<file path="config.mk">
export PLATFORM = ihp-sg13g2
export DESIGN_NAME = rr_arb2to1_flat
export DESIGN_NICKNAME = d
export VERILOG_FILES = /design/src/rtl/rr_arb2to1_if.sv /design/src/rtl/rr_arb2to1.sv /design/src/flat_wrapper.sv
export SDC_FILE = /design/constraint.sdc
export NUM_CORES = 1
export LEC_CHECK = 0
export BUFFER_PORTS_ARGS = -buffer_cell sg13g2_buf_2
export CAP_MARGIN = 40
export CORE_AREA = 20 20 83 86
export CTS_CLUSTER_DIAMETER = 60
export DETAILED_ROUTE_END_ITERATION = 12
export DIE_AREA = 0 0 103 106
export PLACE_DENSITY = 0.52
export SLEW_MARGIN = 15
export SYNTH_ARGS = -nofsm -noshare
export SYNTH_HDL_FRONTEND = slang
export SYNTH_SLANG_ARGS = --single-unit
</file>
<file path="constraint.sdc">
create_clock -name clk_i -period 1.05 [get_ports clk_i]
set_clock_uncertainty 0.15 [all_clocks]
set_input_delay 0.0525 -clock clk_i [delete_from_list [all_inputs] [get_ports clk_i]]
set_output_delay 0.0525 -clock clk_i [all_outputs]
set_load 0.02 [all_outputs]
</file>
<file path="src/rtl/rr_arb2to1_if.sv">
// Handshake bundle for the 2:1 round-robin arbiter: two input channels,
// one registered output beat and the downstream mux select.
interface rr_arb2to1_if #(
  parameter int unsigned WIDTH = 8
) ();

  logic [WIDTH-1:0] in0_data_i;
  logic             in0_valid_i;
  logic             in0_ready_o;

  logic [WIDTH-1:0] in1_data_i;
  logic             in1_valid_i;
  logic             in1_ready_o;

  logic [WIDTH-1:0] out_data_o;
  logic             out_valid_o;
  logic             out_ready_i;
  logic             sel_o;

  // Arbiter side
  modport slave (
    input  in0_data_i, in0_valid_i,
    input  in1_data_i, in1_valid_i,
    input  out_ready_i,
    output in0_ready_o, in1_ready_o,
    output out_data_o, out_valid_o, sel_o
  );

  // Producer/consumer side
  modport master (
    output in0_data_i, in0_valid_i,
    output in1_data_i, in1_valid_i,
    output out_ready_i,
    input  in0_ready_o, in1_ready_o,
    input  out_data_o, out_valid_o, sel_o
  );

endinterface : rr_arb2to1_if

</file>
<file path="src/rtl/rr_arb2to1.sv">
// Two-channel round-robin arbiter feeding a single registered output beat.
// Ready outputs are combinational; output valid/data/select are registered.
module rr_arb2to1 #(
  parameter int unsigned WIDTH = 8
) (
  input  logic         clk_i,
  input  logic         rst_i,
  rr_arb2to1_if.slave  bus
);

  logic [WIDTH-1:0] out_data_q,   out_data_d;
  logic             out_valid_q,  out_valid_d;
  logic             sel_q,        sel_d;
  logic             last_grant_q, last_grant_d;

  logic             ld_c;
  logic             any_valid_c;
  logic             grant_c;
  logic             load_c;

  // Load enable, request detect and round-robin grant
  always_comb begin
    ld_c        = ~out_valid_q | bus.out_ready_i;
    any_valid_c = bus.in0_valid_i | bus.in1_valid_i;
    if (bus.in0_valid_i & bus.in1_valid_i) begin
      grant_c = ~last_grant_q;
    end else begin
      grant_c = bus.in1_valid_i;
    end
    load_c      = ld_c & any_valid_c;
  end

  // Readies are held low while reset is asserted so nothing is accepted then
  assign bus.in0_ready_o = ~rst_i & load_c & ~grant_c;
  assign bus.in1_ready_o = ~rst_i & load_c &  grant_c;

  // Next-state for the output beat and the round-robin pointer
  always_comb begin
    out_data_d   = out_data_q;
    out_valid_d  = out_valid_q;
    sel_d        = sel_q;
    last_grant_d = last_grant_q;
    if (load_c) begin
      out_data_d   = grant_c ? bus.in1_data_i : bus.in0_data_i;
      out_valid_d  = 1'b1;
      sel_d        = grant_c;
      last_grant_d = grant_c;
    end else if (ld_c) begin
      out_valid_d  = 1'b0;
    end
  end

  // last_grant resets to 1 so the first contested grant goes to channel 0
  always_ff @(posedge clk_i or posedge rst_i) begin
    if (rst_i) begin
      out_data_q   <= '0;
      out_valid_q  <= 1'b0;
      sel_q        <= 1'b0;
      last_grant_q <= 1'b1;
    end else begin
      out_data_q   <= out_data_d;
      out_valid_q  <= out_valid_d;
      sel_q        <= sel_d;
      last_grant_q <= last_grant_d;
    end
  end

  assign bus.out_data_o  = out_data_q;
  assign bus.out_valid_o = out_valid_q;
  assign bus.sel_o       = sel_q;

endmodule : rr_arb2to1

</file>
<file path="src/flat_wrapper.sv">
// flat-port wrapper written by rule: the top's interface ports become plain ports
module rr_arb2to1_flat 
#(
  parameter int unsigned WIDTH = 8
)
  (clk_i, rst_i, bus_in0_data_i, bus_in0_valid_i, bus_in1_data_i, bus_in1_valid_i, bus_out_ready_i, bus_in0_ready_o, bus_in1_ready_o, bus_out_data_o, bus_out_valid_o, bus_sel_o);
  rr_arb2to1_if #(.WIDTH(WIDTH)) bus_i ();
  input  logic clk_i;
  input  logic rst_i;
  input wire logic [$bits(bus_i.in0_data_i)-1:0] bus_in0_data_i;
  input wire logic [$bits(bus_i.in0_valid_i)-1:0] bus_in0_valid_i;
  input wire logic [$bits(bus_i.in1_data_i)-1:0] bus_in1_data_i;
  input wire logic [$bits(bus_i.in1_valid_i)-1:0] bus_in1_valid_i;
  input wire logic [$bits(bus_i.out_ready_i)-1:0] bus_out_ready_i;
  output wire logic [$bits(bus_i.in0_ready_o)-1:0] bus_in0_ready_o;
  output wire logic [$bits(bus_i.in1_ready_o)-1:0] bus_in1_ready_o;
  output wire logic [$bits(bus_i.out_data_o)-1:0] bus_out_data_o;
  output wire logic [$bits(bus_i.out_valid_o)-1:0] bus_out_valid_o;
  output wire logic [$bits(bus_i.sel_o)-1:0] bus_sel_o;
  assign bus_i.in0_data_i = bus_in0_data_i;
  assign bus_i.in0_valid_i = bus_in0_valid_i;
  assign bus_i.in1_data_i = bus_in1_data_i;
  assign bus_i.in1_valid_i = bus_in1_valid_i;
  assign bus_i.out_ready_i = bus_out_ready_i;
  assign bus_in0_ready_o = bus_i.in0_ready_o;
  assign bus_in1_ready_o = bus_i.in1_ready_o;
  assign bus_out_data_o = bus_i.out_data_o;
  assign bus_out_valid_o = bus_i.out_valid_o;
  assign bus_sel_o = bus_i.sel_o;
  rr_arb2to1 #(.WIDTH(WIDTH)) u_core (.clk_i(clk_i), .rst_i(rst_i), .bus(bus_i));
endmodule
</file>
After elaboration in Yosys (flattened, before gate mapping)
Cells that the tools add are included.

storage, ports and cells
  word-level logic and storage cells = 20
  register bits = 11

cells by class
  reduce and logical (&&, ||, !) cells = 1
  muxes and demuxes = 4
  bitwise operators = 11

operators by type and width
  cell                count
  $mux W8             1
  $and A1 B1 Y1       5
  $not A1 Y1          4
  $mux W1             3
  $or A1 B1 Y1        2
  $reduce_bool A2 Y1  1

Depth between registers and ports, before layout
Gate-level depths: netlist of the first run.

  depth after elaboration = 5
  gate-level depth with buffers = 5
  gate-level depth less buffers = 3

Least setup slack after synthesis of the first run
Ideal clock, no wire load.

  path type = register to register
  from = register u_core.out_valid_q, in the netlist u_core.bus.out_valid_o
  to = register u_core.sel_q, in the netlist u_core.bus.sel_o
  arrival = 644 ps
  period minus slack after synthesis = 911 ps
  setup time = 117 ps
  data required time = 783 ps
  path buffers = 0
  stages on the path, launching flop included = 4
  slack = 139 ps
  cells stage by stage = dfrbpq_1 nor2b_2 or2_1 a21o_1

on the way
  word-level cells in the longest chain between the ends = 3

RTL lines
  element                   RTL line          source
  start: declaration        rr_arb2to1.sv:12  logic out_valid_q, out_valid_d;
  start signal: assignment  rr_arb2to1.sv:62  out_valid_q <= out_valid_d;
  $not A1 Y1                rr_arb2to1.sv:23  ld_c = ~out_valid_q | bus.out_ready_i;
  $or A1 B1 Y1              rr_arb2to1.sv:23
  $and A1 B1 Y1             rr_arb2to1.sv:30  load_c = ld_c & any_valid_c;
  end signal: assignment    rr_arb2to1.sv:63  sel_q <= sel_d;
  end: declaration          rr_arb2to1.sv:13  logic sel_q, sel_d;

No other way between the ends.
A chain may end at the register's enable or synchronous reset.

Final worst setup path of the first run
  from = register u_core.last_grant_q
  to = output bus_in1_ready_o

on the way
  word-level cells in the longest chain between the ends = 3

RTL lines
  element                   RTL line            source
  start: declaration        rr_arb2to1.sv:14    logic last_grant_q, last_grant_d;
  start signal: assignment  rr_arb2to1.sv:64    last_grant_q <= last_grant_d;
  $not A1 Y1                rr_arb2to1.sv:26    grant_c = ~last_grant_q;
  $mux W1                   rr_arb2to1.sv:25    if (bus.in0_valid_i & bus.in1_valid_i) begin
  $and A1 B1 Y1             rr_arb2to1.sv:35    assign bus.in1_ready_o = ~rst_i & load_c & grant_c;
  end: declaration          flat_wrapper.sv:16  output wire logic [$bits(bus_i.in1_ready_o)-1:0] bus_in1_ready_o;

No other way between the ends.

==> reports/qor.yml, run 1 <==
place:
  io_buffers: 32
  dp.cells: 99
  place_congestion: 0.503
  place_hpwl_mm: 2.50
  place_area_um2: 1370
route:
  firstDrtPassIters: 4
  drtAntennaViolNets: 0
  drt_iter0_drc: 79
  metal2_length_mm: 1.87
  wl_metal3_mm: 1.39
  routedWlPerCell_um: 26.2
  avgViaCountPerCell: 5.74
  drc: 0
  metal4_length_um: 145
  vias: 746
  wl_mm: 3.41
worst_setup_path:
  worst_ep_arrival_time_ps: 780
  worstSetupEndpointType: "output port"
  critPathMaxFanout: 2
  critPathKind: "reg -> out"
  required_ps: 850
  critPathLaunchType: "register"
sta:
  drv_fanout: 0
  timing.final.crit_share_pct: 93.4
  slew_viol_final: 0
  final.setup.tns_ps: 0
  fmax_mhz: 1020
  rsz0062_at_grt: "false"
  worstMarginPinSlew_ps: 170
  period_minus_slack_ps: 980
  setup_viol: 0
  slew_headroom_pct: 93.2
  hold_viol: 0
clocking:
  root_buffer: "buf_2"
  cts_buffer_depth: 2
  clk_pin_slew_ps: 70
  cts_buffers: 3
  cts_tree: "built"
  insertion_delay_ps: 170
  cts_max_level: 1
  cts.sinks: 11
logic_synthesis:
  synth_nets: 82
  yosys_warnings: 1
  postSynthAreaPerCell_um2: 18.1
  synth_area_leaders: "dfrbpq_1 49%, nand4_1 16%, nand3_1 6.6%"
  ys_seq_elements: 11
  synth_top_area_share_pct: 48.8
  synth_common_cells: "16 x nand4_1, 11 x dfrbpq_1, 8 x nand3_1, 8 x o21ai_1"
  synthCells: 61
  netlist_area_um2: 1100
  yosysUniqueCellTypes: 20
  yosysTopAreaCell: "dfrbpq_1"
  synth-main-ff-cell: "dfrbpq_1"
  yosysMostFrequentCell: "nand4_1"
  seq_area_frac_synth_pct: 48.8
floorplanning:
  die_area_um2: 10900
  fp.coreArea_um2: 3770
  initial_utilization_pct: 29.2
  fp-row-count: 16
  pin_count: 33
  die_x_um: 103
  tap_cells: 0
  die_h_um: 106
layout:
  drive_above_1_share_pct: 35.4
  syn_to_final_growth_pct: 62.8
  final-instance-count-excl-fill: 130
  antenna_cells: 0
  fin_area_um2: 1800
  nets: 152
grt:
  grt_pass1_wl_mm: 5.09
  grt_max_degree: 8
  grt_pass1_vias: 759
  grt_util_all_layers_pct: 4.37
  antenna_found_initial: 0
  grt-ovfl-total: 0
power_and_ir_drop:
  power_density_nw_per_um2: 600
  power_leakage_nw: 138
  vdd_drop_max_v: 0.00607
  p_total_mw: 1.08
min_path:
  hold_path.class: "in -> reg"
run_status:
  outcome: "complete, no violations"
job:
  maxCapViolations: 0
-- cell type report --
class,count,area (µm²)
fill,227,1980
timing repair buffer,69,753
sequential,11,543
multi-input combinational,44,457
clock buffer,3,27.2
inverter,2,10.9
clock inverter,1,5.44
-- worst max-delay path: stages, from the launching register on --
cell,delay [ps]
dfrbpq_2,200
nand2b_2,80
and3_1,130
and2_1,100
buf_2,100
-- cell usage in the layout (no fill, tap or decap), types with 2 or more instances in the layout --
master and n:
dfrbpq_2 2, buf_2 38, o21ai_1 8, dfrbpq_1 9
nand3_1 8, dlygate4sd3_1 19, inv_1 3, nand4_1 16
nand2b_2 2, buf_1 14
-- registers in the layout, summed over array words and instances, names as in the netlist --
| name | flops |
|---|---|
| u_core.last_grant_q | 1 |
| u_core.bus.sel_o | 1 |
| u_core.bus.out_valid_o | 1 |
| u_core.bus.out_data_o | 8 |
-- timing repair --
| action | 4_1_cts | 5_1_grt |
|---|---|---|
| resized for setup | 2 | 5 |
| pin swaps | 0 | 4 |
| cloned | 0 | 0 |
| hold buffers | 19 | 0 |
| endpoints found under the setup margin | 2 | 8 |
| setup buffers | 2 | 6 |
| hold endpoints to repair | 8 | 0 |
-- worst paths after layout --
path                                                  from                                    to  slack [ps]  cells after the start
max reg2reg                u_core.last_grant_q$_DFFE_PP1P_  u_core.bus.out_data_o[7]$_DFFE_PP0P_          80                      5
min reg2reg                   u_core.bus.sel_o$_DFFE_PP0P_          u_core.bus.sel_o$_DFFE_PP0P_         170                      1
max in group asynchronous                            rst_i  u_core.bus.out_data_o[4]$_DFFE_PP0P_         490                      3
min in group asynchronous                            rst_i    u_core.bus.out_valid_o$_DFFE_PP0P_          60                      2
min                                        bus_in1_valid_i  u_core.bus.out_data_o[6]$_DFFE_PP0P_          20                      3
max                        u_core.last_grant_q$_DFFE_PP1P_                       bus_in1_ready_o          70                      4
-- cell families after synthesis --
kind of cell           Yosys count  share of synthesized area (%)
AOI/OAI and AO/OA               10                           8.55
and+or+nand+nor                 34                           32.4
buffers and inverters            6                           10.2
DFF                             11                           48.8
-- report_power, final --
group	internal [mW]	switching [mW]
sequential	0.633	0.0192
clock	0.0601	0.0925
combinational	0.139	0.134
total	0.833	0.245
-- stage by stage --
| step | hold WS, ps | util [%] | worst slack (ps) |
|---|---|---|---|
| floorplan | 20.8 | - | 139 |
| global placement | 93.4 | 36.2 | 161 |
| detailed placement | 92.4 | 36.2 | 142 |
| CTS | 4.89 | 45.8 | 12.7 |
| global route | 24.4 | 47.6 | 4.01 |
| finish | 19.4 | 47.6 | 69.8 |
-- routing by layer --
metal	part of all wire [%]	GRT usage, %
Metal5	0	0
Metal3	41	6.45
Metal4	4.3	0.230
Metal2	55	11.6
(Power assumes the default switching activity.)
==> run 2: changes to the inputs <==
Settings changed: CELL_PAD_IN_SITES_DETAIL_PLACEMENT set to 0, CELL_PAD_IN_SITES_GLOBAL_PLACEMENT set to 1, PLACE_DENSITY 0.52 to 0.65.
==> reports/qor.yml, run 2 (synthesized netlist as in run 1, its figures left out) <==
run_status:
  outcome: "complete, no violations"
route:
  vias: 708
  wl_metal3_mm: 1.45
  wl_mm: 3.23
  drtAntennaViolNets: 0
  routedWlPerCell_um: 25.8
  avgViaCountPerCell: 5.66
  drt_iter0_drc: 28
  metal4_length_um: 34
  firstDrtPassIters: 4
  metal2_length_mm: 1.75
  drc: 0
worst_setup_path:
  critPathKind: "in -> reg"
  rr_endpoint: "u_core.bus.out_data_o[4]$_DFFE_PP0P_"
  worst_ep_arrival_time_ps: 930
  required_ps: 950
  r2r_slack_ps: 70
  critPathMaxFanout: 6
  crit_path_end: "u_core.bus.out_data_o[4]$_DFFE_PP0P_"
  worstSetupEndpointType: "register"
  worst_r2r_startpoint: "u_core.bus.out_valid_o$_DFFE_PP0P_"
  ff2ff_path_depth: 4
  critPathLaunchType: "input pin"
  cp-startpoint: "bus_in0_valid_i"
layout:
  syn_to_final_growth_pct: 57.1
  nets: 147
  antenna_cells: 0
  mostFrequentLayoutCell: "buf_2"
  largest_reg_flops: 8
  mostFrequentLayoutCells: "38 x buf_2, 18 x dlygate4sd3_1, 16 x nand4_1"
  drive_above_1_share_pct: 35.2
  fill_cells: 250
sta:
  hold_viol: 0
  slew_headroom_pct: 92.4
  slew_viol_final: 0
  fin_ws_ps: 22.4
  period_minus_slack_ps: 1030
  fmax_mhz: 973
  setup_viol: 0
  final.setup.tns_ps: 0
  drv_fanout: 0
  timing.final.crit_share_pct: 97.9
  worstMarginPinSlew_ps: 190
place:
  place_congestion: 0.500
  io_buffers: 32
  place_hpwl_mm: 2.46
  post-place-ws_ps: 108
power_and_ir_drop:
  power_density_nw_per_um2: 613
  vdd_drop_max_v: 0.00388
  power_leakage_nw: 137
grt:
  antenna_found_initial: 0
  grt_pass1_vias: 724
  grt_pass1_wl_mm: 4.74
  grt-ovfl-total: 0
  grt_max_degree: 9
  grt_util_all_layers_pct: 4.04
floorplanning:
  die_h_um: 106
  pin_count: 33
  fp.coreArea_um2: 3770
  die_area_um2: 10900
  initial_utilization_pct: 29.2
  die_x_um: 103
  fp-row-count: 16
  tap_cells: 0
clocking:
  cts_buffer_depth: 2
  cts.sinks: 11
  root_buffer: "buf_2"
  cts_max_level: 1
  cts_tree: "built"
  clk_pin_slew_ps: 60
  cts_buffers: 3
  insertion_delay_ps: 170
min_path:
  hold_path.class: "in -> reg"
job:
  maxCapViolations: 0
## run 2: worst min path at each step
stage	start	end	slack, ps	cells past startpoint
after floorplan	bus_in0_data_i[0]	u_core.bus.out_data_o[0]$_DFFE_PP0P_	20	2
after global placement	bus_in0_data_i[5]	u_core.bus.out_data_o[5]$_DFFE_PP0P_	90	3
after detailed placement	bus_in0_data_i[4]	u_core.bus.out_data_o[4]$_DFFE_PP0P_	100	3
after CTS	bus_in1_valid_i	u_core.bus.out_data_o[0]$_DFFE_PP0P_	1	3
after global routing	bus_in1_valid_i	u_core.bus.out_valid_o$_DFFE_PP0P_	10	3
final	bus_in1_valid_i	u_core.bus.out_data_o[0]$_DFFE_PP0P_	10	3
## run 2: per-layer routing
metal / GRT usage [%] / vias to the layer above / share of wire (%)
Metal5: 0 / - / 0
Metal1: - / 368 / -
Metal3: 6.35 / 12 / 45
Metal4: 0 / 0 / 1.1
Metal2: 10.4 / 328 / 54
## run 2: what timing repair did
action                     CTS  global route
hold buffers                18             0
setup endpoints to repair    1             6
gates resized for setup      0             3
pin swaps                    0             2
setup buffers                3             1
hold endpoints to repair     9             0
## run 2: area by class of cell
| type | count | area, µm² | share of cell area [%] |
|---|---|---|---|
| clock buffers | 3 | 27.2 | 1.57 |
| clock inverters | 1 | 5.44 | 0.314 |
| inverters | 2 | 10.9 | 0.628 |
| multi-input cells | 44 | 457 | 26.4 |
| flip-flops and latches | 11 | 541 | 31.2 |
| repair buffers | 64 | 691 | 39.9 |
## run 2: critical path: stages
cell	delay, ps
buf_2	70
dlygate4sd3_1	400
nor2_2	130
buf_2	150
o21ai_1	70
nand3_1	50
## run 2: power by group
part	switching, mW	internal, mW
Clock	0.0890	0.0600
Combinational	0.128	0.131
Sequential	0.0215	0.633
Total	0.239	0.824
## run 2: metrics by stage
step / utilization (%) / cell area (µm²) / power (mW) / hold slack [ps] / std cells
6_report: 45.9 / 1730 / 1.06 / 9.78 / 125
5_1_grt: 45.9 / 1730 / 1.11 / 11.9 / 125
4_1_cts: 45.5 / 1720 / 1.07 / 1.44 / 124
3_5_place_dp: 36.3 / 1370 / 0.874 / 101 / 99
3_3_place_gp: 36.3 / 1370 / 0.874 / 91.1 / 99
2_1_floorplan: - / 1100 / 0.786 / 20.8 / 61
==> run 3: changes to the inputs <==
Settings changed: REMOVE_ABC_BUFFERS set to 1.
==> reports/qor.yml, run 3 (synthesized netlist as in run 1, its figures left out) <==
worst_setup_path:
  critPathLaunchType: "register"
  critPathKind: "reg -> out"
  critPathMaxFanout: 3
  worst_ep_arrival_time_ps: 780
  worstSetupEndpointType: "output port"
  crit_path_end: "bus_in1_ready_o"
  ff2ff_path_depth: 5
  r2r_slack_ps: 80
  required_ps: 850
  worst_r2r_startpoint: "u_core.last_grant_q$_DFFE_PP1P_"
  cp-startpoint: "u_core.last_grant_q$_DFFE_PP1P_"
  rr_endpoint: "u_core.bus.out_data_o[4]$_DFFE_PP0P_"
power_and_ir_drop:
  power_leakage_nw: 138
  vdd_drop_max_v: 0.00334
  p_total_mw: 1.07
  power_density_nw_per_um2: 611
sta:
  fin_ws_ps: 64.9
  timing.final.crit_share_pct: 93.8
  setup_viol: 0
  worstMarginPinSlew_ps: 208
  fmax_mhz: 1020
  slew_viol_final: 0
  slew_headroom_pct: 91.7
  period_minus_slack_ps: 985
  drv_fanout: 0
  hold_ws_ps: 60.3
  rsz0062_at_grt: "false"
  hold_viol: 0
  final.setup.tns_ps: 0
place:
  place_congestion: 0.537
  post-place-ws_ps: 116
  place_area_um2: 1360
  place_hpwl_mm: 2.42
  io_buffers: 32
floorplanning:
  pin_count: 33
  die_x_um: 103
  tap_cells: 0
  die_area_um2: 10900
  fp-row-count: 16
  fp.coreArea_um2: 3770
  die_h_um: 106
  initial_utilization_pct: 29.2
route:
  vias: 702
  drc: 0
  firstDrtPassIters: 4
  wl_metal3_mm: 1.52
  wl_mm: 3.26
  metal4_length_um: 51
  routedWlPerCell_um: 26.3
  drt_iter0_drc: 60
  avgViaCountPerCell: 5.66
  metal2_length_mm: 1.69
  drtAntennaViolNets: 0
layout:
  multi_input_area_um2: 457
  nets: 146
  syn_to_final_growth_pct: 58.7
  mostFrequentLayoutCells: "37 x buf_2, 19 x dlygate4sd3_1, 16 x nand4_1"
  fin_area_um2: 1750
  antenna_cells: 0
  drive_above_1_share_pct: 36.3
  regArea_um2: 543
  mostFrequentLayoutCell: "buf_2"
  largest_reg_flops: 8
  fill_cells: 236
clocking:
  cts_tree: "built"
  cts_buffer_depth: 2
  cts_buffers: 3
  root_buffer: "buf_2"
  cts.sinks: 11
  clk_pin_slew_ps: 70
  cts_max_level: 1
  insertion_delay_ps: 170
run_status:
  outcome: "complete, no violations"
grt:
  grt_pass1_vias: 760
  antenna_found_initial: 0
  grt_util_all_layers_pct: 4.35
  grt_max_degree: 9
  grt-ovfl-total: 0
  grt_pass1_wl_mm: 5.07
job:
  maxCapViolations: 0
min_path:
  hold_path.class: "in -> reg"
-- run 3: worst max-delay path, cell delays in order, from the launching register on --
cell and delay, ps:
dfrbpq_2 210, nand2b_2 90, and3_1 130, and2_1 90
buf_2 100
-- run 3: worst min-delay path by stage --
stage                       from                              endpoint  slack (ps)  depth (start not counted)
2_1_floorplan  bus_in0_data_i[0]  u_core.bus.out_data_o[0]$_DFFE_PP0P_          20                          2
3_3_place_gp   bus_in0_data_i[1]  u_core.bus.out_data_o[1]$_DFFE_PP0P_         100                          3
3_5_place_dp   bus_in0_data_i[7]  u_core.bus.out_data_o[7]$_DFFE_PP0P_         100                          3
4_1_cts          bus_out_ready_i  u_core.bus.out_data_o[5]$_DFFE_PP0P_          80                          4
5_1_grt          bus_out_ready_i    u_core.bus.out_valid_o$_DFFE_PP0P_          90                          4
6_report         bus_out_ready_i    u_core.bus.out_valid_o$_DFFE_PP0P_          60                          4
-- run 3: per-stage QoR --
| step | util (%) | instances |
|---|---|---|
| 2_1_floorplan | - | 57 |
| 3_3_place_gp | 36.0 | 98 |
| 3_5_place_dp | 36.0 | 98 |
| 4_1_cts | 46.2 | 124 |
| 5_1_grt | 46.4 | 124 |
| 6_report | 46.4 | 124 |
-- run 3: final cells by class --
| type | instances | area share [%] |
|---|---|---|
| Clock buffer | 3 | 1.55 |
| Multi-Input combinational cell | 44 | 26.1 |
| Clock inverter | 1 | 0.311 |
| Inverter | 2 | 0.622 |
| Sequential cell | 11 | 31.0 |
| Timing Repair Buffer | 63 | 40.4 |
-- run 3: what timing repair did --
| action | in CTS | in global routing |
|---|---|---|
| gates resized for setup | 2 | 3 |
| setup buffers | 3 | 0 |
| hold buffers | 19 | 0 |
| setup endpoints to repair | 2 | 3 |
| hold endpoints to repair | 8 | 0 |
| pin swaps | 1 | 0 |
-- run 3: layer usage --
layer / vias up / part of all wire, % / track usage (%)
Metal1: 368 / - / -
Metal2: 325 / 52 / 11.0
Metal3: 9 / 47 / 6.98
Metal4: 0 / 1.6 / 0
Metal5: - / 0 / 0
-- run 3: where the power goes --
group          switching, mW  total [mW]  internal [mW]
logic                  0.129       0.264          0.135
registers             0.0206       0.654          0.633
clock network         0.0923       0.153         0.0601
total                  0.242        1.07          0.829
